Note: the PDK is modified. The flow below ran on IHP SG13G2 with a modified .lib file, in which the cells' delays, pin capacitances and power were randomly rescaled. The results are therefore not those of the original IHP SG13G2. The other PDK files (.lef, .gds, wire RC) are unchanged.

**src/rtl/period_meter.sv**
```systemverilog
// -----------------------------------------------------------------------------
// period_meter
//
// Measures the period and high time of a slow square wave in clk cycles. It is
// the receiving end of the square-wave generator. The asynchronous input is
// synchronised and edge-detected. A free-running counter measures the time
// since the last rising edge. Every complete period produces a one-cycle
// `valid` strobe. If no rising edge arrives within C_MAX_CYCLES, a sticky
// `timeout` level is raised; the next `valid` clears it.
//
// Ports:
//   clk     - master clock
//   rstb    - synchronous active-low reset
//   in      - asynchronous square wave to measure
//   period  - last measured period [clk cycles], 0 after a timeout
//   high    - last measured high time [clk cycles], 0 after a timeout
//   valid   - one-cycle strobe, period/high updated this cycle
//   timeout - level, no rising edge within C_MAX_CYCLES
// -----------------------------------------------------------------------------
module period_meter #(
  parameter int unsigned C_CLK_FRQ     = 100_000_000,
  parameter int unsigned C_MAX_PERIOD  = 1000,
  parameter int unsigned C_SYNC_STAGES = 2,
  localparam longint unsigned C_MAX_CYCLES =
    (64'(C_CLK_FRQ) * 64'(C_MAX_PERIOD)) / 64'd1000,
  localparam int C_WIDTH = $clog2(C_MAX_CYCLES + 1)
) (
  input  logic               clk,
  input  logic               rstb,
  input  logic               in,
  output logic [C_WIDTH-1:0] period,
  output logic [C_WIDTH-1:0] high,
  output logic               valid,
  output logic               timeout
);

  localparam logic [C_WIDTH-1:0] C_MAX_CNT = C_WIDTH'(C_MAX_CYCLES);

  typedef enum logic [1:0] {
    S_IDLE,
    S_ARMED,
    S_MEASURE
  } state_t;

  // ---------------------------------------------------------------------------
  // Front end: synchroniser, delay flop, edge detection
  // ---------------------------------------------------------------------------
  logic [C_SYNC_STAGES-1:0] sync_q;
  logic [C_SYNC_STAGES-1:0] primed_q;
  logic                     delayed_q;
  logic                     synced;
  logic                     primed;
  logic                     rise;
  logic                     fall;

  // NOTE: sequential state is always written with non-blocking assignments so
  // every flop samples the pre-edge values of the others, regardless of the
  // order in which the simulator evaluates the processes.
  always_ff @(posedge clk) begin
    if (!rstb) begin
      sync_q    <= '0;
      primed_q  <= '0;
      delayed_q <= 1'b0;
    end else begin
      sync_q    <= {sync_q[C_SYNC_STAGES-2:0], in};
      // A 1 walks through primed_q in step with the first real input sample.
      // Once it reaches the top, `synced` reflects the pin rather than the
      // reset value.
      primed_q  <= {primed_q[C_SYNC_STAGES-2:0], 1'b1};
      delayed_q <= sync_q[C_SYNC_STAGES-1];
    end
  end

  assign synced = sync_q[C_SYNC_STAGES-1];
  assign primed = primed_q[C_SYNC_STAGES-1];
  assign rise   = synced & ~delayed_q;
  assign fall   = ~synced & delayed_q;

  // ---------------------------------------------------------------------------
  // Cycles since the last rising edge, saturating at C_MAX_CYCLES
  // ---------------------------------------------------------------------------
  logic [C_WIDTH-1:0] count;

  always_ff @(posedge clk) begin
    if (!rstb) begin
      count <= '0;
    end else if (rise) begin
      count <= C_WIDTH'(1);
    end else if (count != C_MAX_CNT) begin
      count <= count + 1'b1;
    end
  end

  // ---------------------------------------------------------------------------
  // Measurement FSM
  // ---------------------------------------------------------------------------
  state_t state;
  state_t state_d;
  logic   meas_done;
  logic   meas_timeout;
  logic   capture_high;

  always_ff @(posedge clk) begin
    if (!rstb) begin
      state <= S_IDLE;
    end else begin
      state <= state_d;
    end
  end

  // NOTE: every output of this block gets a default before the case, so no
  // path leaves a signal unassigned and no latch is inferred.
  always_comb begin
    state_d      = state;
    meas_done    = 1'b0;
    meas_timeout = 1'b0;
    capture_high = 1'b0;
    case (state)
      // The synchroniser is cleared by reset, so its output is not trusted
      // until `primed`. This stops a high pin from posing as a reset-release
      // rising edge.
      S_IDLE: begin
        if (primed && !synced) begin
          state_d = S_ARMED;
        end
      end
      S_ARMED: begin
        if (rise) begin
          state_d = S_MEASURE;
        end
      end
      S_MEASURE: begin
        // A rise in the same cycle as the limit is still a valid measurement.
        if (rise) begin
          meas_done = 1'b1;
        end else if (count == C_MAX_CNT) begin
          meas_timeout = 1'b1;
          state_d      = S_IDLE;
        end else if (fall) begin
          capture_high = 1'b1;
        end
      end
      default: begin
        state_d = S_IDLE;
      end
    endcase
  end

  // ---------------------------------------------------------------------------
  // Registered results
  // ---------------------------------------------------------------------------
  logic [C_WIDTH-1:0] high_q;

  always_ff @(posedge clk) begin
    if (!rstb) begin
      high_q  <= '0;
      period  <= '0;
      high    <= '0;
      valid   <= 1'b0;
      timeout <= 1'b0;
    end else begin
      valid <= meas_done;
      if (capture_high) begin
        high_q <= count;
      end
      if (meas_done) begin
        period  <= count;
        high    <= high_q;
        timeout <= 1'b0;
      end else if (meas_timeout) begin
        period  <= '0;
        high    <= '0;
        timeout <= 1'b1;
      end
    end
  end

endmodule

```
**config.mk**
```make
export PLATFORM = ihp-sg13g2
export DESIGN_NAME = period_meter
export DESIGN_NICKNAME = d
export VERILOG_FILES = /design/src/rtl/period_meter.sv
export SDC_FILE = /design/constraint.sdc
export NUM_CORES = 1
export LEC_CHECK = 0
export BUFFER_PORTS_ARGS = -buffer_cell sg13g2_buf_2
export CORE_MARGIN = 25
export CORE_UTILIZATION = 49
export CTS_CLUSTER_DIAMETER = 50
export DETAILED_ROUTE_END_ITERATION = 12
export GPL_ROUTABILITY_DRIVEN = 0
export GPL_TIMING_DRIVEN = 0
export LIB_FILES = /design/modified/sg13g2_stdcell_typ_1p20V_25C.lib
export PLACE_DENSITY = 0.7
export SYNTH_ARGS = -nofsm -noshare
export SYNTH_HDL_FRONTEND = slang
export SYNTH_SLANG_ARGS = --single-unit
```
**constraint.sdc**
```tcl
create_clock -name clk -period 2 [get_ports clk]
set_input_delay 0.4 -clock clk [delete_from_list [all_inputs] [get_ports clk]]
set_output_delay 0.4 -clock clk [all_outputs]
set_load 0.05 [all_outputs]
```
**ihp-sg13g2_excerpts/config.mk**
```make
# Some lines of ihp-sg13g2/config.mk
# The design's config.mk overrides what is set with ?=.
export DONT_USE_CELLS += \
sg13g2_lgcp_1 \
sg13g2_sighold \
sg13g2_slgcp_1 \
sg13g2_dfrbp_2
export IO_PLACER_V ?= Metal2
export IO_PLACER_H ?= Metal3
export MIN_ROUTING_LAYER    ?= Metal2
export MAX_ROUTING_LAYER    ?= Metal5
```
**ihp-sg13g2_excerpts/tech.lef**
```lef
# Some lines of ihp-sg13g2/lef/sg13g2_tech.lef
LAYER Metal2
  TYPE ROUTING ;
  DIRECTION VERTICAL ;
  PITCH 0.48 ;
  WIDTH 0.20 ;
END Metal2
LAYER Metal3
  TYPE ROUTING ;
  DIRECTION HORIZONTAL ;
  PITCH 0.42 ;
  WIDTH 0.20 ;
END Metal3
LAYER Metal4
  TYPE ROUTING ;
  DIRECTION VERTICAL ;
  PITCH 0.48 ;
  WIDTH 0.20 ;
END Metal4
LAYER Metal5
  TYPE ROUTING ;
  DIRECTION HORIZONTAL ;
  PITCH 0.42 ;
  WIDTH 0.20 ;
END Metal5
# Some lines of ihp-sg13g2/lef/sg13g2_stdcell.lef
SITE CoreSite
  CLASS CORE ;
  SIZE 0.48 BY 3.78 ;
END CoreSite
```
**ihp-sg13g2_excerpts/setRC.tcl**
```tcl
# Some lines of ihp-sg13g2/setRC.tcl
# Resistance in kohm and capacitance in pF, per um of wire. Final timing uses extracted values instead.
set_layer_rc -layer Metal2 -resistance 2.53519E-03 -capacitance 1.69121E-04
set_layer_rc -layer Metal3 -resistance 1.54329E-03 -capacitance 1.82832E-04
set_layer_rc -layer Metal4 -resistance 6.31424E-04 -capacitance 1.66454E-04
set_layer_rc -layer Metal5 -resistance 6.84051E-04 -capacitance 8.57431E-05
set_wire_rc -signal -resistance 2.07259E-03 -capacitance 1.73072E-04
set_wire_rc -clock -resistance 2.48603E-03 -capacitance 1.44812E-04
```
**ihp-sg13g2_excerpts/modified/cells.lib**
```liberty
/* modified .lib: these are not the original PDK's values */
/* Excerpt of the modified library that the flow read. Cells: for some kinds of gate, the type with
   the most instances after synthesis of the first run. It also covers part of the worst setup path
   after synthesis of the first run. Delay tables are given for some arcs of that path, cut to the
   rows and columns near its slews and loads. Further tables are examples, with their first few
   index points only. Everything else is left out. */
/* /design/modified/sg13g2_stdcell_typ_1p20V_25C.lib (modified) */
library (sg13g2_stdcell_typ_1p20V_25C) {
  delay_model : table_lookup;
  capacitive_load_unit (1,pf);
  leakage_power_unit : "1pW";
  time_unit : "1ns";
  voltage_unit : "1V";
  nom_voltage : 1.2;
  power_lut_template (POWER_7x7ds1) {
    variable_1 : input_transition_time;
    variable_2 : total_output_net_capacitance;
  }
  lu_table_template (TIMING_DELAY_7x7ds1) {
    variable_1 : input_net_transition;
    variable_2 : total_output_net_capacitance;
  }
  power_lut_template (passive_POWER_7x1ds1) {
    variable_1 : input_transition_time;
  }
  cell (sg13g2_a21oi_1) {
    area : 9.072;
    cell_leakage_power : 73.2653;
    pin (Y) {
      direction : "output";
      function : "!((A1*A2)+B1)";
      max_capacitance : 0.3;
      internal_power () {
        related_pin : "B1";
        rise_power (POWER_7x7ds1) {
          index_1 ("0.0186, 0.0966, 0.174");
          index_2 ("0.001, 0.0234, 0.039");
          values ( \
            "0.00275597, 0.00330585, 0.00325512", \
            "0.00268293, 0.00300001, 0.00305904", \
            "0.00287217, 0.00290594, 0.00297906" \
          );
        }
      }
    }
    pin (A1) {
      direction : "input";
      capacitance : 0.00283308;
    }
    pin (A2) {
      direction : "input";
      capacitance : 0.00286652;
    }
    pin (B1) {
      direction : "input";
      capacitance : 0.00270559;
    }
  }
  cell (sg13g2_a21oi_2) {
    area : 14.5152;
    pin (Y) {
      direction : "output";
      function : "!((A1*A2)+B1)";
      max_capacitance : 0.6;
      timing () {
        related_pin : "A2";
        timing_sense : negative_unate;
        timing_type : combinational;
        cell_rise (TIMING_DELAY_7x7ds1) {
          index_1 ("0.0186, 0.0966");
          index_2 ("0.001, 0.0468");
          values ( \
            "0.0397764, 0.144864", \
            "0.0612679, 0.170708" \
          );
        }
      }
    }
    pin (A1) {
      direction : "input";
      capacitance : 0.00546426;
    }
    pin (A2) {
      direction : "input";
      capacitance : 0.00571546;
    }
    pin (B1) {
      direction : "input";
      capacitance : 0.0053017;
    }
  }
  cell (sg13g2_and2_1) {
    area : 9.072;
    cell_leakage_power : 112.84;
    pin (X) {
      direction : "output";
      function : "(A*B)";
      max_capacitance : 0.3;
    }
    pin (A) {
      direction : "input";
      capacitance : 0.00282224;
    }
    pin (B) {
      direction : "input";
      capacitance : 0.00281509;
    }
  }
  cell (sg13g2_and4_1) {
    area : 14.5152;
    pin (X) {
      direction : "output";
      function : "(A*B*C*D)";
      max_capacitance : 0.3;
      timing () {
        related_pin : "C";
        timing_sense : positive_unate;
        timing_type : combinational;
        cell_rise (TIMING_DELAY_7x7ds1) {
          index_1 ("0.0186, 0.0966");
          index_2 ("0.001, 0.0234");
          values ( \
            "0.116682, 0.188247", \
            "0.141027, 0.212841" \
          );
        }
      }
    }
    pin (A) {
      direction : "input";
      capacitance : 0.00263044;
    }
    pin (B) {
      direction : "input";
      capacitance : 0.00277033;
    }
    pin (C) {
      direction : "input";
      capacitance : 0.00276522;
    }
    pin (D) {
      direction : "input";
      capacitance : 0.00277406;
    }
  }
  cell (sg13g2_buf_1) {
    area : 7.2576;
    cell_leakage_power : 83.8409;
    pin (X) {
      direction : "output";
      function : "A";
      max_capacitance : 0.3;
    }
    pin (A) {
      direction : "input";
      capacitance : 0.0026708;
    }
  }
  cell (sg13g2_buf_4) {
    area : 14.5152;
    pin (X) {
      direction : "output";
      function : "A";
      max_capacitance : 1.2;
      timing () {
        related_pin : "A";
        timing_sense : positive_unate;
        timing_type : combinational;
        cell_rise (TIMING_DELAY_7x7ds1) {
          index_1 ("0.0186, 0.0966");
          index_2 ("0.001, 0.0936");
          values ( \
            "0.0481866, 0.099601", \
            "0.0765422, 0.128761" \
          );
        }
      }
    }
    pin (A) {
      direction : "input";
      capacitance : 0.00436854;
    }
  }
  cell (sg13g2_dfrbpq_1) {
    area : 48.9888;
    cell_leakage_power : 464.57;
    pin (Q) {
      direction : "output";
      function : "IQ";
      max_capacitance : 0.3;
      timing () {
        related_pin : "CLK";
        timing_sense : non_unate;
        timing_type : rising_edge;
        cell_rise (TIMING_DELAY_7x7ds1) {
          index_1 ("0.0186, 0.0966");
          index_2 ("0.0234, 0.039");
          values ( \
            "0.168383, 0.201303", \
            "0.197374, 0.230382" \
          );
        }
      }
    }
    pin (CLK) {
      direction : "input";
      capacitance : 0.0034621;
      internal_power () {
        rise_power (passive_POWER_7x1ds1) {
          index_1 ("0.0186, 0.0966");
          values ( \
            "0.0163493, 0.0157775" \
          );
        }
      }
    }
    pin (D) {
      direction : "input";
      capacitance : 0.00177452;
    }
    pin (RESET_B) {
      direction : "input";
      capacitance : 0.00635832;
    }
    ff (IQ,IQN) {
      clear : "RESET_B'";
      clocked_on : "CLK";
      next_state : "D";
    }
  }
  cell (sg13g2_inv_1) {
    area : 5.4432;
    cell_leakage_power : 39.062;
    pin (Y) {
      direction : "output";
      function : "!(A)";
      max_capacitance : 0.3;
      timing () {
        related_pin : "A";
        timing_sense : negative_unate;
        timing_type : combinational;
        cell_rise (TIMING_DELAY_7x7ds1) {
          index_1 ("0.0186, 0.0966");
          index_2 ("0.001, 0.0234, 0.039");
          values ( \
            "0.0185082, 0.0764072, 0.115323", \
            "0.0358501, 0.114641, 0.155108" \
          );
        }
      }
    }
    pin (A) {
      direction : "input";
      capacitance : 0.00275275;
    }
  }
  cell (sg13g2_nand3_1) {
    area : 9.072;
    cell_leakage_power : 78.4663;
    pin (Y) {
      direction : "output";
      function : "!(A*B*C)";
      max_capacitance : 0.3;
      internal_power () {
        related_pin : "C";
        rise_power (POWER_7x7ds1) {
          index_1 ("0.0186, 0.0966, 0.174");
          index_2 ("0.001, 0.0234, 0.039");
          values ( \
            "0.003283, 0.00329964, 0.00324434", \
            "0.00298663, 0.0031507, 0.00314261", \
            "0.00307023, 0.00307197, 0.00311634" \
          );
        }
      }
    }
    pin (A) {
      direction : "input";
      capacitance : 0.00362851;
    }
    pin (B) {
      direction : "input";
      capacitance : 0.00379196;
    }
    pin (C) {
      direction : "input";
      capacitance : 0.00375375;
    }
  }
  cell (sg13g2_nand4_1) {
    area : 10.8864;
    pin (Y) {
      direction : "output";
      function : "!(A*B*C*D)";
      max_capacitance : 0.3;
      timing () {
        related_pin : "D";
        timing_sense : negative_unate;
        timing_type : combinational;
        cell_fall (TIMING_DELAY_7x7ds1) {
          index_1 ("0.0186, 0.0966");
          index_2 ("0.001, 0.0234");
          values ( \
            "0.0630468, 0.198276", \
            "0.0826834, 0.220389" \
          );
        }
      }
    }
    pin (A) {
      direction : "input";
      capacitance : 0.0036175;
    }
    pin (B) {
      direction : "input";
      capacitance : 0.00379303;
    }
    pin (C) {
      direction : "input";
      capacitance : 0.00381663;
    }
    pin (D) {
      direction : "input";
      capacitance : 0.00377917;
    }
  }
  cell (sg13g2_nor2_1) {
    area : 7.2576;
    cell_leakage_power : 96.1913;
    pin (Y) {
      direction : "output";
      function : "!(A+B)";
      max_capacitance : 0.3;
      timing () {
        related_pin : "A";
        timing_sense : negative_unate;
        timing_type : combinational;
        cell_rise (TIMING_DELAY_7x7ds1) {
          index_1 ("0.0186, 0.0966");
          index_2 ("0.001, 0.0234");
          values ( \
            "0.0373336, 0.153896", \
            "0.0583934, 0.181596" \
          );
        }
      }
    }
    pin (A) {
      direction : "input";
      capacitance : 0.00310149;
    }
    pin (B) {
      direction : "input";
      capacitance : 0.00297744;
    }
  }
  cell (sg13g2_o21ai_1) {
    area : 9.072;
    cell_leakage_power : 132.972;
    pin (Y) {
      direction : "output";
      function : "!((A1+A2)*B1)";
      max_capacitance : 0.3;
      timing () {
        related_pin : "A1";
        timing_sense : negative_unate;
        timing_type : combinational;
        cell_rise (TIMING_DELAY_7x7ds1) {
          index_1 ("0.0186, 0.0966, 0.174");
          index_2 ("0.001, 0.0234");
          values ( \
            "0.0407733, 0.136412", \
            "0.0581625, 0.15618", \
            "0.0694692, 0.173097" \
          );
        }
      }
    }
    pin (A1) {
      direction : "input";
      capacitance : 0.00411329;
    }
    pin (A2) {
      direction : "input";
      capacitance : 0.00407553;
    }
    pin (B1) {
      direction : "input";
      capacitance : 0.00391575;
    }
  }
  cell (sg13g2_or2_1) {
    area : 9.072;
    cell_leakage_power : 85.0223;
    pin (X) {
      direction : "output";
      function : "(A+B)";
      max_capacitance : 0.3;
    }
    pin (A) {
      direction : "input";
      capacitance : 0.00254281;
    }
    pin (B) {
      direction : "input";
      capacitance : 0.00236603;
    }
  }
  cell (sg13g2_or3_1) {
    area : 12.7008;
    pin (X) {
      direction : "output";
      function : "(A+B+C)";
      max_capacitance : 0.3;
      timing () {
        related_pin : "C";
        timing_sense : positive_unate;
        timing_type : combinational;
        cell_fall (TIMING_DELAY_7x7ds1) {
          index_1 ("0.0186, 0.0966, 0.174");
          index_2 ("0.001, 0.0234");
          values ( \
            "0.0946176, 0.157382", \
            "0.118696, 0.182008", \
            "0.138067, 0.202476" \
          );
        }
      }
    }
    pin (A) {
      direction : "input";
      capacitance : 0.00267206;
    }
    pin (B) {
      direction : "input";
      capacitance : 0.00260346;
    }
    pin (C) {
      direction : "input";
      capacitance : 0.00247517;
    }
  }
  cell (sg13g2_tiehi) {
    area : 7.2576;
    cell_leakage_power : 42.3883;
    pin (L_HI) {
      direction : "output";
      function : "1";
    }
  }
  cell (sg13g2_xor2_1) {
    area : 14.5152;
    cell_leakage_power : 158.943;
    pin (X) {
      direction : "output";
      function : "(A^B)";
      max_capacitance : 0.3;
      timing () {
        related_pin : "A";
        timing_sense : non_unate;
        timing_type : combinational;
        cell_rise (TIMING_DELAY_7x7ds1) {
          index_1 ("0.0186, 0.0966, 0.174");
          index_2 ("0.001, 0.0234, 0.039");
          values ( \
            "0.0434574, 0.141094, 0.207964", \
            "0.0646313, 0.165588, 0.232676", \
            "0.077589, 0.186206, 0.253856" \
          );
        }
      }
    }
    pin (A) {
      direction : "input";
      capacitance : 0.00700923;
    }
    pin (B) {
      direction : "input";
      capacitance : 0.00626544;
    }
  }
}
```
# results with the modified .lib
* Word level (Yosys, flattened, before mapping)
Cells that the tools add are included.
** Storage, ports and cells
- Memories :: 0
- Latch bits :: 0
- Output and inout port bits :: 56
- Input bits :: 3
- Memory bits (writable) :: 0
- Flip-flop bits (word level) :: 117
- Memory bits (read-only) :: 0
- Word-level logic and storage cells :: 54
** Operators by class
- Div/mod/pow operators :: 0
- Mux-type cells :: 20
- Reduce and logical (&&, ||, !) cells :: 8
- Multiply operators :: 0
- Add/sub/neg operators :: 1
- Equality and inequality tests :: 8
- Bitwise gates (word level) :: 5
- Magnitude comparators :: 0
- Shift operators :: 0
** Operator list (number)
- two-way mux 27 bit :: 3
- adder 27 x 1 -> 27 bit, second input constant :: 1
- equality test 27 bit, second input constant :: 1
- != test 27 bit, second input constant :: 1
- two-way mux 1 bit :: 12
- two-way mux 2 bit :: 4
- != test 2 bit, second input constant :: 4
- case mux 2 bit (3 select lines) :: 1
- AND reduction 4 bit :: 1
- nonzero test 2 bit :: 2
- OR reduction 2 bit :: 2
- inverter 1 bit :: 3
- bitwise AND 1 bit :: 2
- equality test 2 x 1 -> 1 bit, second input constant :: 1
- equality test 2 bit, second input constant :: 1
- logical NOT 2 bit :: 1
- logical AND 1 bit :: 1
- logical NOT 1 bit :: 1

* Depth between registers and ports, before layout
Gate-level depths: netlist of the first run.
- Depth after elaboration :: 6
- Gate-level depth with buffers :: 9
- Depth with buffers taken out :: 5

* Worst setup path before layout of the first run
No wires, ideal clock.
- Path kind :: flip-flop to flip-flop
- Start point :: register count[8]
- End point :: register count[26]
- Clock period less this slack :: 0.960 ns
- Buffers on the path :: 1
- Data required time :: 1.909 ns
- Path slack :: 1.040 ns
- Stages on the path, launching flop included :: 7
- Setup time :: 0.091 ns
- Arrival time :: 0.869 ns
- Path through :: dfrbpq_1 and4_1 buf_4 and4_2 nand4_1 or3_1 a21oi_2
** On the way
- Longest elaborated chain between the ends :: 1
- Elaborated cells between the ends (all ways) :: 2
- Those cells by class :: 1 x add/sub; 1 x eq/ne
** Ends and longest elaborated chain
- from (decl) :: RTL line 82 : logic [C_WIDTH-1:0] count;
- from (signal assigned) :: RTL line 90 : count <= count + 1'b1;
- adder 27 x 1 -> 27 bit / != test 27 bit (equally long branches) :: RTL line 90, 89
Parallel ways exist; a longest one is shown, timed or not.
A chain may end at the register's enable or synchronous reset.

* Worst setup path after layout of the first run
- Start point :: register count[20]
- End point :: register period[14]
** On the way
- Longest elaborated chain between the ends :: 5
** Ends and longest elaborated chain
- equality test 27 bit :: RTL line 136 : end else if (count == C_MAX_CNT) begin
- two-way mux 1 bit :: RTL line 136
- two-way mux 1 bit :: RTL line 134 : if (rise) begin
- two-way mux 1 bit :: RTL line 118 : case (state)
- nonzero test 2 bit (no line)
- to (signal assigned) :: RTL line 167 : period <= count;
- to (decl) :: RTL line 31 : output logic [C_WIDTH-1:0] period,
No other way between the ends.

* The excerpt's cells in the synthesized netlist of the first run
** Instances and area
- dfrbpq_1 :: number 117, area 5731.7 um^2
- a21oi_1 :: number 83, area 753.0 um^2
- nand3_1 :: number 82, area 743.9 um^2
- buf_1 :: number 39, area 283.0 um^2
- nor2_1 :: number 30, area 217.7 um^2
- o21ai_1 :: number 29, area 263.1 um^2
- xor2_1 :: number 15, area 217.7 um^2
- and2_1 :: number 9, area 81.6 um^2
- buf_4 :: number 8, area 116.1 um^2
- and4_1 :: number 7, area 101.6 um^2
- nand4_1 :: number 7, area 76.2 um^2
- inv_1 :: number 5, area 27.2 um^2
- or2_1 :: number 2, area 18.1 um^2
- a21oi_2 :: number 1, area 14.5 um^2
- or3_1 :: number 1, area 12.7 um^2
- tiehi :: number 1, area 7.3 um^2
- other types (13) :: number 115, area 1282.5 um^2
- total :: number 551, area 9948.1 um^2

* Cell delays on the worst setup path before layout of the first run
No wires, ideal clock.
** Launch
- Path kind :: flip-flop to flip-flop
- Clock arrival at the launching flip-flop :: 0.0000 ns
** Arc by arc
- dfrbpq_1 :: timing arc CLK->Q, edge in and out rise->rise, input slew 0.0000 ns, load 0.0242 pF, arc delay 0.1632 ns
- and4_1 :: timing arc C->X, edge in and out rise->rise, input slew 0.0808 ns, load 0.0046 pF, arc delay 0.1475 ns
- buf_4 :: timing arc A->X, edge in and out rise->rise, input slew 0.0387 ns, load 0.0213 pF, arc delay 0.0668 ns
- and4_2 :: timing arc C->X, edge in and out rise->rise, input slew 0.0266 ns, load 0.0117 pF, arc delay 0.1636 ns
- nand4_1 :: timing arc D->Y, edge in and out rise->fall, input slew 0.0508 ns, load 0.0124 pF, arc delay 0.1404 ns
- or3_1 :: timing arc C->X, edge in and out fall->fall, input slew 0.1324 ns, load 0.0056 pF, arc delay 0.1408 ns
- a21oi_2 :: timing arc A2->Y, edge in and out fall->rise, input slew 0.0366 ns, load 0.0018 pF, arc delay 0.0465 ns
** At the end point
- Arrival time :: 0.8689 ns
- Data required time :: 1.9087 ns
- Path slack :: 1.0398 ns

# results with the modified .lib
==> results of run 1 <==
[cell type report]
cell class / instances / area (sq um) / share of cell area (%)
tie: 117 / 849 / 6.41
inverter: 5 / 27.2 / 0.205
multi-input combinational: 367 / 3590 / 27.0
sequential: 117 / 5730 / 43.2
buffer: 61 / 599 / 4.52
clock buffer: 60 / 1600 / 12.1
timing repair buffer: 104 / 860 / 6.49
[worst register-to-register path, delay by kind of cell, from the launching register on]
kind | cells | stage delay, ns
simple gates | 4 | 0.48
buf+inv | 5 | 0.47
flops | 1 | 0.20
compound gates | 1 | 0.06
[report_power, final]
| part | internal [mW] | switching (mW) |
|---|---|---|
| clock | 3.18 | 1.09 |
| sequential | 4.77 | 0.0157 |
| combinational | 0.0599 | 0.138 |
[layer usage]
metal   part of all wire, %  GRT usage, %
Metal5                    0             0
Metal4                  4.3         0.134
Metal3                   43          12.6
Metal2                   53          21.5
[per-stage QoR]
step | std cells | total power [mW] | worst slack [ns]
after floorplan | 667 | 4.94 | 1.04
after global placement | 725 | 4.98 | 0.908
after detailed placement | 771 | 5.00 | 0.716
after CTS | 831 | 9.26 | 0.708
after global routing | 831 | 9.41 | 0.585
final | 831 | 9.25 | 0.698
[Yosys cell counts (4+ instances only)]
master / count / area share (%)
sg13g2_dfrbpq_1: 117 / 58
sg13g2_a21oi_1: 83 / 7.6
sg13g2_nand3_1: 82 / 7.5
sg13g2_a22oi_1: 55 / 6.0
sg13g2_buf_1: 39 / 2.8
sg13g2_nor2_1: 30 / 2.2
sg13g2_o21ai_1: 29 / 2.6
sg13g2_nand2_1: 15 / 1.1
sg13g2_xor2_1: 15 / 2.2
sg13g2_xnor2_1: 10 / 1.5
sg13g2_and2_1: 9 / 0.82
sg13g2_buf_2: 9 / 0.82
sg13g2_buf_4: 8 / 1.2
sg13g2_and4_1: 7 / 1.0
sg13g2_nand4_1: 7 / 0.77
sg13g2_nor3_1: 7 / 0.64
sg13g2_buf_8: 5 / 1.2
sg13g2_inv_1: 5 / 0.27
sg13g2_and3_1: 4 / 0.51
sg13g2_nand2b_1: 4 / 0.36
[flip-flops by register name, summed over array words and instances (netlist names)]
register / cells
valid: 1
primed_q: 2
high_q: 27
sync_q: 2
high: 27
state: 2
timeout: 1
delayed_q: 1
count: 27
period: 27
[worst min-delay path by stage]
| stage | startpoint | endpoint | slack, ns | cells after the start |
|---|---|---|---|---|
| floorplan | primed_q[0]$_DFF_P_ | primed_q[1]$_SDFF_PN0_ | 0.19 | 1 |
| global placement | sync_q[0]$_SDFF_PN0_ | sync_q[1]$_SDFF_PN0_ | 0.20 | 1 |
| detailed placement | sync_q[0]$_SDFF_PN0_ | sync_q[1]$_SDFF_PN0_ | 0.20 | 1 |
| CTS | sync_q[0]$_SDFF_PN0_ | sync_q[1]$_SDFF_PN0_ | 0.20 | 1 |
| global route | rstb | primed_q[0]$_DFF_P_ | 0.21 | 1 |
| finish | sync_q[0]$_SDFF_PN0_ | sync_q[1]$_SDFF_PN0_ | 0.20 | 1 |
[logic make-up (layout without fill, tap and decap cells)]
| group | after synthesis | after routing | synth area share [%] |
|---|---|---|---|
| compound gates | 169 | 169 | 16.5 |
| xor+xnor | 25 | 25 | 3.65 |
| buf+inv | 66 | 230 | 6.29 |
| flops | 117 | 117 | 57.6 |
| other cells | 1 | 117 | 0.0730 |
| simple gates | 173 | 173 | 15.9 |
==> results.py, run 1 <==
metrics = {
    "global_route": {
        "grt.total_usage_pct": 8.31,
        "grt_first_pass_wirelength_microns": 34900,
        "number_of_antenna_violations_at_the_first_check_in_global_routing": 0,
        "overflow_after_grt": 0,
        "grt_max_degree": 17,
        "number_of_global_route_vias_before_repair": 5042,
    },
    "sta": {
        "fanout_violations": 1,
        "finalSetupViolCount": 0,
        "finalCritPeriodShare_pct": 65.1,
        "clock.fmax_mhz": 768,
        "unrepaired_setup_endpoints_after_global_routing": "false",
        "finClkSkew_ns": 0.00493,
        "timing.final.max_slew_violations": 0,
        "tns_ns": 0,
        "hold_violation_count_in_the_final_report": 0,
        "timing.hold.ws_ns": 0.200,
        "max_slew_margin_pct": 88.2,
        "final_period_minus_worst_setup_slack_ns": 1.30,
        "worst-slew-pin-transition_ns": 0.297,
    },
    "setup_path": {
        "worstPathBufferInverterCount": 5,
        "slowest_delay_ns": 0.20,
        "critical_path_required_ns": 2.15,
        "worst_flop_to_flop_path_startpoint": "count[20]$_SDFFE_PP0P_",
        "cp.depth": 10,
        "worst_ep_arrival_time_ns": 1.45,
        "critical_path.endpoint_type": "register",
        "critical_setup_path_kind": "register to register",
        "worstPathMaxFanout": 8,
        "critPathLaunchType": "register",
        "path_cells": "and3_1, and4_1, nand4_1, buf_2, buf_4, buf_1, buf_4, buf_1, nand3_1, a21oi_1",
        "critPathSlowestCell": "sg13g2_dfrbpq_1",
        "critical-path-top-delay-family": "simple AND/OR/NAND/NOR gates",
        "worst-r2r-cell-count": 10,
        "rr_endpoint": "period[14]$_SDFFE_PN0P_",
        "critical_path.startpoint": "count[20]$_SDFFE_PP0P_",
        "regToRegSetupSlack_ns": 0.70,
        "crit_path_end": "period[14]$_SDFFE_PN0P_",
    },
    "job": {
        "max_cap_violations": 0,
    },
    "status": {
        "violations": "max-fanout violations",
        "outcome": "complete, but fails checks",
    },
    "routing": {
        "drc": 0,
        "detailedRoute.firstIterationViolations": 362,
        "metal4_wirelength_microns": 970,
        "detail_route.vias_per_cell": 5.97,
        "drtAntennaViolNets": 0,
        "drt-metal2-wl_microns": 11800,
        "avgRoutedWirePerCell_microns": 26.9,
        "drtPass1Iterations": 4,
        "drt-total-wl_microns": 22400,
        "detailroute.via_count": 4957,
        "metal3WireLength_microns": 9620,
    },
    "placement": {
        "postPlaceCellArea_sq_um": 11700,
        "hpwl_microns": 16900,
        "place.port_buffers": 58,
    },
    "yosys": {
        "avgSynthCellArea_sq_um": 18.1,
        "number_of_distinct_library_cell_variants_in_the_gate_level_netlist_after_synthesis": 29,
        "yosys_warnings": 1,
        "netlist_area_sq_um": 9950,
        "synth.ff_latch_count": 117,
        "synth_cells": 551,
        "postSynth.topFlopCell": "sg13g2_dfrbpq_1",
        "synth.yosys.seq_area_share_pct": 57.6,
    },
    "power_and_ir_drop": {
        "cellPowerDensity_nw_per_um2": 698,
        "ir_drop_v": 0.00896,
        "power.static_leakage_nw": 379,
    },
    "layout": {
        "layout_fillers": 955,
        "final_core_util_pct": 66.9,
        "area_growth_pct": 33.2,
        "layout.cells.most_common_list": "117 x sg13g2_dfrbpq_1, 117 x sg13g2_tiehi, 85 x sg13g2_buf_1",
        "post-route-cell-area_sq_um": 13300,
        "nets": 825,
        "number_of_diodes_added_for_antenna_fixing": 0,
        "final_layout_size_suffix_gt1_share_pct": 17.2,
    },
    "clocking": {
        "tritoncts_clock_tree": "built",
        "cts_sink_count": 117,
        "cts_inserted_buffers": 49,
        "cts_resized": 0,
        "cts.path.max_buffers": 3,
        "post_cts_hold_buffer_count": 0,
        "cts_root_buffer": "sg13g2_buf_8",
        "cts.htree.levels": 5,
        "worst_skew_pair.late_latency_ns": 0.25,
        "worst_setup_hold_path_clk_slew_ns": 0.02,
        "cts_setup_buffers": 0,
    },
    "worst_hold_path": {
        "min_path_type": "register to register",
    },
    "die": {
        "core-area_sq_um": 19800,
        "die-height_microns": 193,
        "well_tap_count": 0,
        "pin_count": 59,
        "die_width_microns": 193,
        "initial_util_pct": 50.2,
        "rows": 37,
        "dieArea_sq_um": 37100,
    },
}
Power figures use the tool's default switching activity.
==> run 2, diff against run 1 <==
PLACE_DENSITY = 0.73   (was 0.7)
clock period = 1.12 ns   (was 2 ns; I/O delays follow)
# results with the modified .lib
==> run 2 against run 1 <==
The flow still finishes with violations (max-fanout violations). Total power grew 78%. Die area is the same. Fmax grew 22%. Final area grew 1.5%. Core utilization grew 1.0 points. Clock skew is essentially flat. Via count grew 2.0%. Combinational power grew 81%.
==> results.py, run 2 (synthesized netlist as in run 1, its figures left out) <==
metrics = {
    "die": {
        "die_width_microns": 193,
        "rows": 37,
        "dieArea_sq_um": 37100,
        "pin_count": 59,
        "well_tap_count": 0,
        "die-height_microns": 193,
        "initial_util_pct": 50.2,
        "core-area_sq_um": 19800,
    },
    "layout": {
        "post-route-cell-area_sq_um": 13500,
        "final_layout_size_suffix_gt1_share_pct": 21.5,
        "sequential_cell_area_sq_um": 5750,
        "layout.cells.most_common": "sg13g2_tiehi",
        "layout_fillers": 924,
        "area_growth_pct": 35.2,
        "number_of_diodes_added_for_antenna_fixing": 0,
        "nets": 833,
        "layout.cells.most_common_list": "117 x sg13g2_tiehi, 109 x sg13g2_dfrbpq_1, 93 x sg13g2_buf_2",
        "multi_input_comb_area_sq_um": 3630,
    },
    "power_and_ir_drop": {
        "ir_drop_v": 0.0191,
        "power.static_leakage_nw": 376,
        "power.total_mw": 16.5,
        "cellPowerDensity_nw_per_um2": 1230,
    },
    "routing": {
        "detail_route.vias_per_cell": 6.03,
        "drt-total-wl_microns": 22600,
        "drtAntennaViolNets": 0,
        "drc": 0,
        "detailroute.via_count": 5058,
        "detailedRoute.firstIterationViolations": 380,
        "drtPass1Iterations": 4,
        "avgRoutedWirePerCell_microns": 26.9,
    },
    "sta": {
        "finClkSkew_ns": 0.00464,
        "final_period_minus_worst_setup_slack_ns": 1.07,
        "hold_violation_count_in_the_final_report": 0,
        "timing.final.max_slew_violations": 0,
        "finalCritPeriodShare_pct": 95.6,
        "clock.fmax_mhz": 934,
        "finalSetupViolCount": 0,
        "worst-slew-pin-transition_ns": 0.233,
        "max_slew_margin_pct": 90.7,
        "fanout_violations": 1,
        "timing.hold.ws_ns": 0.0411,
    },
    "global_route": {
        "grt.total_usage_pct": 8.33,
        "number_of_antenna_violations_at_the_first_check_in_global_routing": 0,
        "number_of_global_route_vias_before_repair": 5053,
        "overflow_after_grt": 0,
        "grt_max_degree": 17,
        "grt_first_pass_wirelength_microns": 34800,
    },
    "setup_path": {
        "regToRegSetupSlack_ns": 0.05,
        "critical_setup_path_kind": "register to register",
        "worstPathBufferInverterCount": 5,
        "crit_top_cell": "sg13g2_buf_2",
        "critical-path-top-delay-family": "simple AND/OR/NAND/NOR gates",
        "worst_ep_arrival_time_ns": 1.23,
        "critPathLaunchType": "register",
        "worstPathMaxFanout": 8,
        "critical_path.endpoint_type": "register",
        "path_cells": "buf_8, and4_2, and2_2, nand4_1, buf_2, buf_2, buf_2, buf_2, nand3_1, a21oi_1",
        "critPathSlowestCell": "sg13g2_and4_2",
        "slowest_delay_ns": 0.18,
        "critical_path_required_ns": 1.28,
    },
    "placement": {
        "place.port_buffers": 58,
        "hpwl_microns": 17000,
        "postPlaceCellArea_sq_um": 11700,
    },
    "clocking": {
        "worst_skew_pair.late_latency_ns": 0.25,
        "tritoncts_clock_tree": "built",
        "cts_sink_count": 117,
        "cts_inserted_buffers": 49,
        "cts_root_buffer": "sg13g2_buf_8",
        "cts.htree.levels": 5,
        "post_cts_hold_buffer_count": 0,
        "cts.path.max_buffers": 3,
        "worst_setup_hold_path_clk_slew_ns": 0.02,
    },
    "job": {
        "max_cap_violations": 0,
    },
    "status": {
        "violations": "max-fanout violations",
        "outcome": "complete, but fails checks",
    },
    "worst_hold_path": {
        "min_path_type": "input port to register",
    },
}
[run 2: cell types whose count changed in the layout (fill, tap and decap cells not counted), moves of 3 or more]
cell / before / now
sg13g2_buf_1: 85 / 73
sg13g2_buf_2: 78 / 93
sg13g2_buf_4: 8 / 11
sg13g2_dfrbpq_1: 117 / 109
sg13g2_dfrbpq_2: 0 / 8
[run 2: final timing paths]
path	from	end	depth (start not counted)
worst max register to register	count[13]$_SDFFE_PP0P_	high_q[0]$_SDFFE_PN0P_	10
worst min register to register	sync_q[0]$_SDFF_PN0_	sync_q[1]$_SDFF_PN0_	1
worst max-delay path	count[13]$_SDFFE_PP0P_	high_q[0]$_SDFFE_PN0P_	10
worst min-delay path	rstb	primed_q[0]$_DFF_P_	1
[run 2: what timing repair did]
item / 4_1_cts / 5_1_grt
setup buffers: 2 / 6
setup endpoints to repair: 44 / 69
pin swaps: 2 / 5
resized for setup: 13 / 27
[run 2: report_power, final]
part	internal [mW]	switching [mW]
registers	8.51	0.0282
logic	0.109	0.249
clock network	5.68	1.91
[run 2: layer usage]
layer   global-route usage, %  share of wire [%]  up-vias  routed length (microns)
Metal5                      0              0.075        -                       17
Metal4                  0.243                4.9        2                     1110
Metal3                   12.7                 42      204                     9550
Metal2                   21.4                 53     2301                    11900
Metal1                      -                  -     2551                        -
[run 2: through the flow]
step,std cells,setup slack [ns],setup TNS (ns),util (%)
after floorplan,667,0.160,0,-
after global placement,725,0.0587,0,57.2
after detailed placement,771,-0.174,-3.27,58.8
after CTS,833,0.00626,0,67.1
after global routing,839,-0.00254,-0.00254,68.0
final,839,0.0491,0,68.0
[run 2: cell type report]
class | instances | area share [%]
Buffer | 61 | 4.45
Clock buffer | 60 | 11.9
Inverter | 5 | 0.202
Multi-Input combinational cell | 367 | 27.0
Sequential cell | 117 | 42.7
Tie cell | 117 | 6.31
Timing Repair Buffer | 112 | 7.43
[run 2: worst register-to-register path: cells and delay by family (launching register included)]
kind | cells | stage delay, ns
compound gates | 1 | 0.05
simple gates | 4 | 0.44
flops | 1 | 0.14
buf+inv | 5 | 0.33
==> run 3, diff against run 2 <==
GPL_TIMING_DRIVEN = unset   (was 0)
# results with the modified .lib
==> run 3 against run 2 <==
The run still ends with max-fanout violations unresolved. Core utilization fell by 1.1 points. Clock skew is 0.016 ns higher. Die area stayed put. First-iteration DRC count fell by 23%. Clock-buffer cell count did not move. Register-to-register slack improved by 0.04 ns. Largest cell class unchanged. Via count is 4.2% lower.
==> results.py, run 3 (synthesized netlist as in run 1, its figures left out) <==
metrics = {
    "routing": {
        "drtAntennaViolNets": 0,
        "detailroute.via_count": 4847,
        "detail_route.vias_per_cell": 5.89,
        "detailedRoute.firstIterationViolations": 292,
        "drt-total-wl_microns": 20400,
        "drtPass1Iterations": 4,
        "drc": 0,
        "avgRoutedWirePerCell_microns": 24.7,
    },
    "sta": {
        "max_slew_margin_pct": 88.1,
        "finalSetupViolCount": 0,
        "tns_ns": 0,
        "layout_setup_ws_ns": 0.0867,
        "timing.hold.ws_ns": 0.0739,
        "timing.final.max_slew_violations": 0,
        "finalCritPeriodShare_pct": 92.3,
        "hold_violation_count_in_the_final_report": 0,
        "unrepaired_setup_endpoints_after_global_routing": "false",
        "fanout_violations": 1,
        "worst-slew-pin-transition_ns": 0.299,
        "finClkSkew_ns": 0.0203,
        "clock.fmax_mhz": 968,
        "final_period_minus_worst_setup_slack_ns": 1.03,
    },
    "setup_path": {
        "critPathSlowestCell": "sg13g2_and4_1",
        "slowest_delay_ns": 0.23,
        "critPathLaunchType": "register",
        "worstPathBufferInverterCount": 1,
        "worstPathMaxFanout": 6,
        "critical_path.startpoint": "count[8]$_SDFFE_PP0P_",
        "critical-path-top-delay-family": "simple AND/OR/NAND/NOR gates",
        "worst_ep_arrival_time_ns": 1.18,
        "critical_path_required_ns": 1.27,
        "worst_flop_to_flop_path_startpoint": "count[8]$_SDFFE_PP0P_",
        "critical_path.endpoint_type": "register",
        "critical_setup_path_kind": "register to register",
        "path_cells": "and4_1, and4_2, nand4_1, buf_1, xor2_1, nor2_1",
    },
    "global_route": {
        "grt_max_degree": 17,
        "number_of_global_route_vias_before_repair": 4954,
        "grt.total_usage_pct": 7.59,
        "overflow_after_grt": 0,
        "grt_first_pass_wirelength_microns": 32500,
        "number_of_antenna_violations_at_the_first_check_in_global_routing": 0,
    },
    "layout": {
        "layout.cells.most_common_list": "117 x sg13g2_dfrbpq_1, 117 x sg13g2_tiehi, 83 x sg13g2_a21oi_1, 83 x sg13g2_buf_2, 82 x sg13g2_nand3_1",
        "number_of_diodes_added_for_antenna_fixing": 0,
        "final_layout_size_suffix_gt1_share_pct": 18.1,
        "area_growth_pct": 33.1,
        "nets": 817,
        "layout_fillers": 954,
    },
    "worst_hold_path": {
        "min_path_type": "input port to register",
        "worst_hold_path_startpoint": "rstb",
    },
    "clocking": {
        "cts_inserted_buffers": 49,
        "cts.path.max_buffers": 3,
        "worst_skew_pair.late_latency_ns": 0.26,
        "post_cts_hold_buffer_count": 0,
        "cts_root_buffer": "sg13g2_buf_8",
        "cts.htree.levels": 5,
        "cts_sink_count": 117,
        "tritoncts_clock_tree": "built",
        "worst_setup_hold_path_clk_slew_ns": 0.02,
    },
    "job": {
        "max_cap_violations": 0,
    },
    "status": {
        "violations": "max-fanout violations",
        "outcome": "complete, but fails checks",
    },
    "die": {
        "rows": 37,
        "initial_util_pct": 50.2,
        "pin_count": 59,
        "dieArea_sq_um": 37100,
        "die_width_microns": 193,
        "core-area_sq_um": 19800,
        "die-height_microns": 193,
        "well_tap_count": 0,
    },
    "power_and_ir_drop": {
        "power.static_leakage_nw": 380,
        "ir_drop_v": 0.0112,
        "cellPowerDensity_nw_per_um2": 1250,
        "power.total_mw": 16.5,
    },
    "placement": {
        "place.port_buffers": 58,
        "hpwl_microns": 15100,
        "dp_slack_ns": 0.0529,
    },
}
run 3: cell count changes in the layout (fill, tap and decap cells not counted), sizes merged:
cell  delta
buf     -16
run 3: where the power goes:
group | total [mW] | internal (mW) | switching [mW]
Clock | 7.61 | 5.69 | 1.92
Sequential | 8.54 | 8.51 | 0.0321
Combinational | 0.344 | 0.114 | 0.229
Total | 16.5 | 14.3 | 2.19
run 3: worst paths after layout:
check                                end  slack, ns  cells past startpoint
setup / recovery  count[25]$_SDFFE_PP0P_       0.09                      6
hold / removal       primed_q[0]$_DFF_P_       0.07                      1
setup reg to reg  count[25]$_SDFFE_PP0P_       0.09                      6
hold reg to reg   primed_q[1]$_SDFF_PN0_       0.20                      1
run 3: layer usage:
metal | routed length [microns] | part of all wire [%] | track usage [%] | vias up
Metal5 | 0 | 0 | 0 | -
Metal3 | 8850 | 43 | 11.9 | 125
Metal2 | 10900 | 54 | 19.3 | 2211
Metal4 | 605 | 3.0 | 0 | 0
Metal1 | - | - | - | 2511
run 3: through the flow:
stage          cell area [sq um]  utilization, %  cells
2_1_floorplan              10800               -    667
3_3_place_gp               11600            58.6    763
3_5_place_dp               11600            58.6    763
4_1_cts                    13200            66.7    823
5_1_grt                    13200            66.9    823
6_report                   13200            66.9    823
run 3: final cells by class:
class / count / area (sq um) / area share [%]
Timing Repair Buffer: 157 / 1410 / 10.7
Tie cell: 117 / 849 / 6.41
Multi-Input combinational cell: 367 / 3610 / 27.3
Sequential cell: 117 / 5730 / 43.3
Inverter: 5 / 27.2 / 0.206
Clock buffer: 60 / 1600 / 12.1
run 3: what timing repair did:
action / CTS / global route
gates resized for setup: 0 / 3
setup endpoints to repair: 0 / 71
setup buffers: 0 / 0
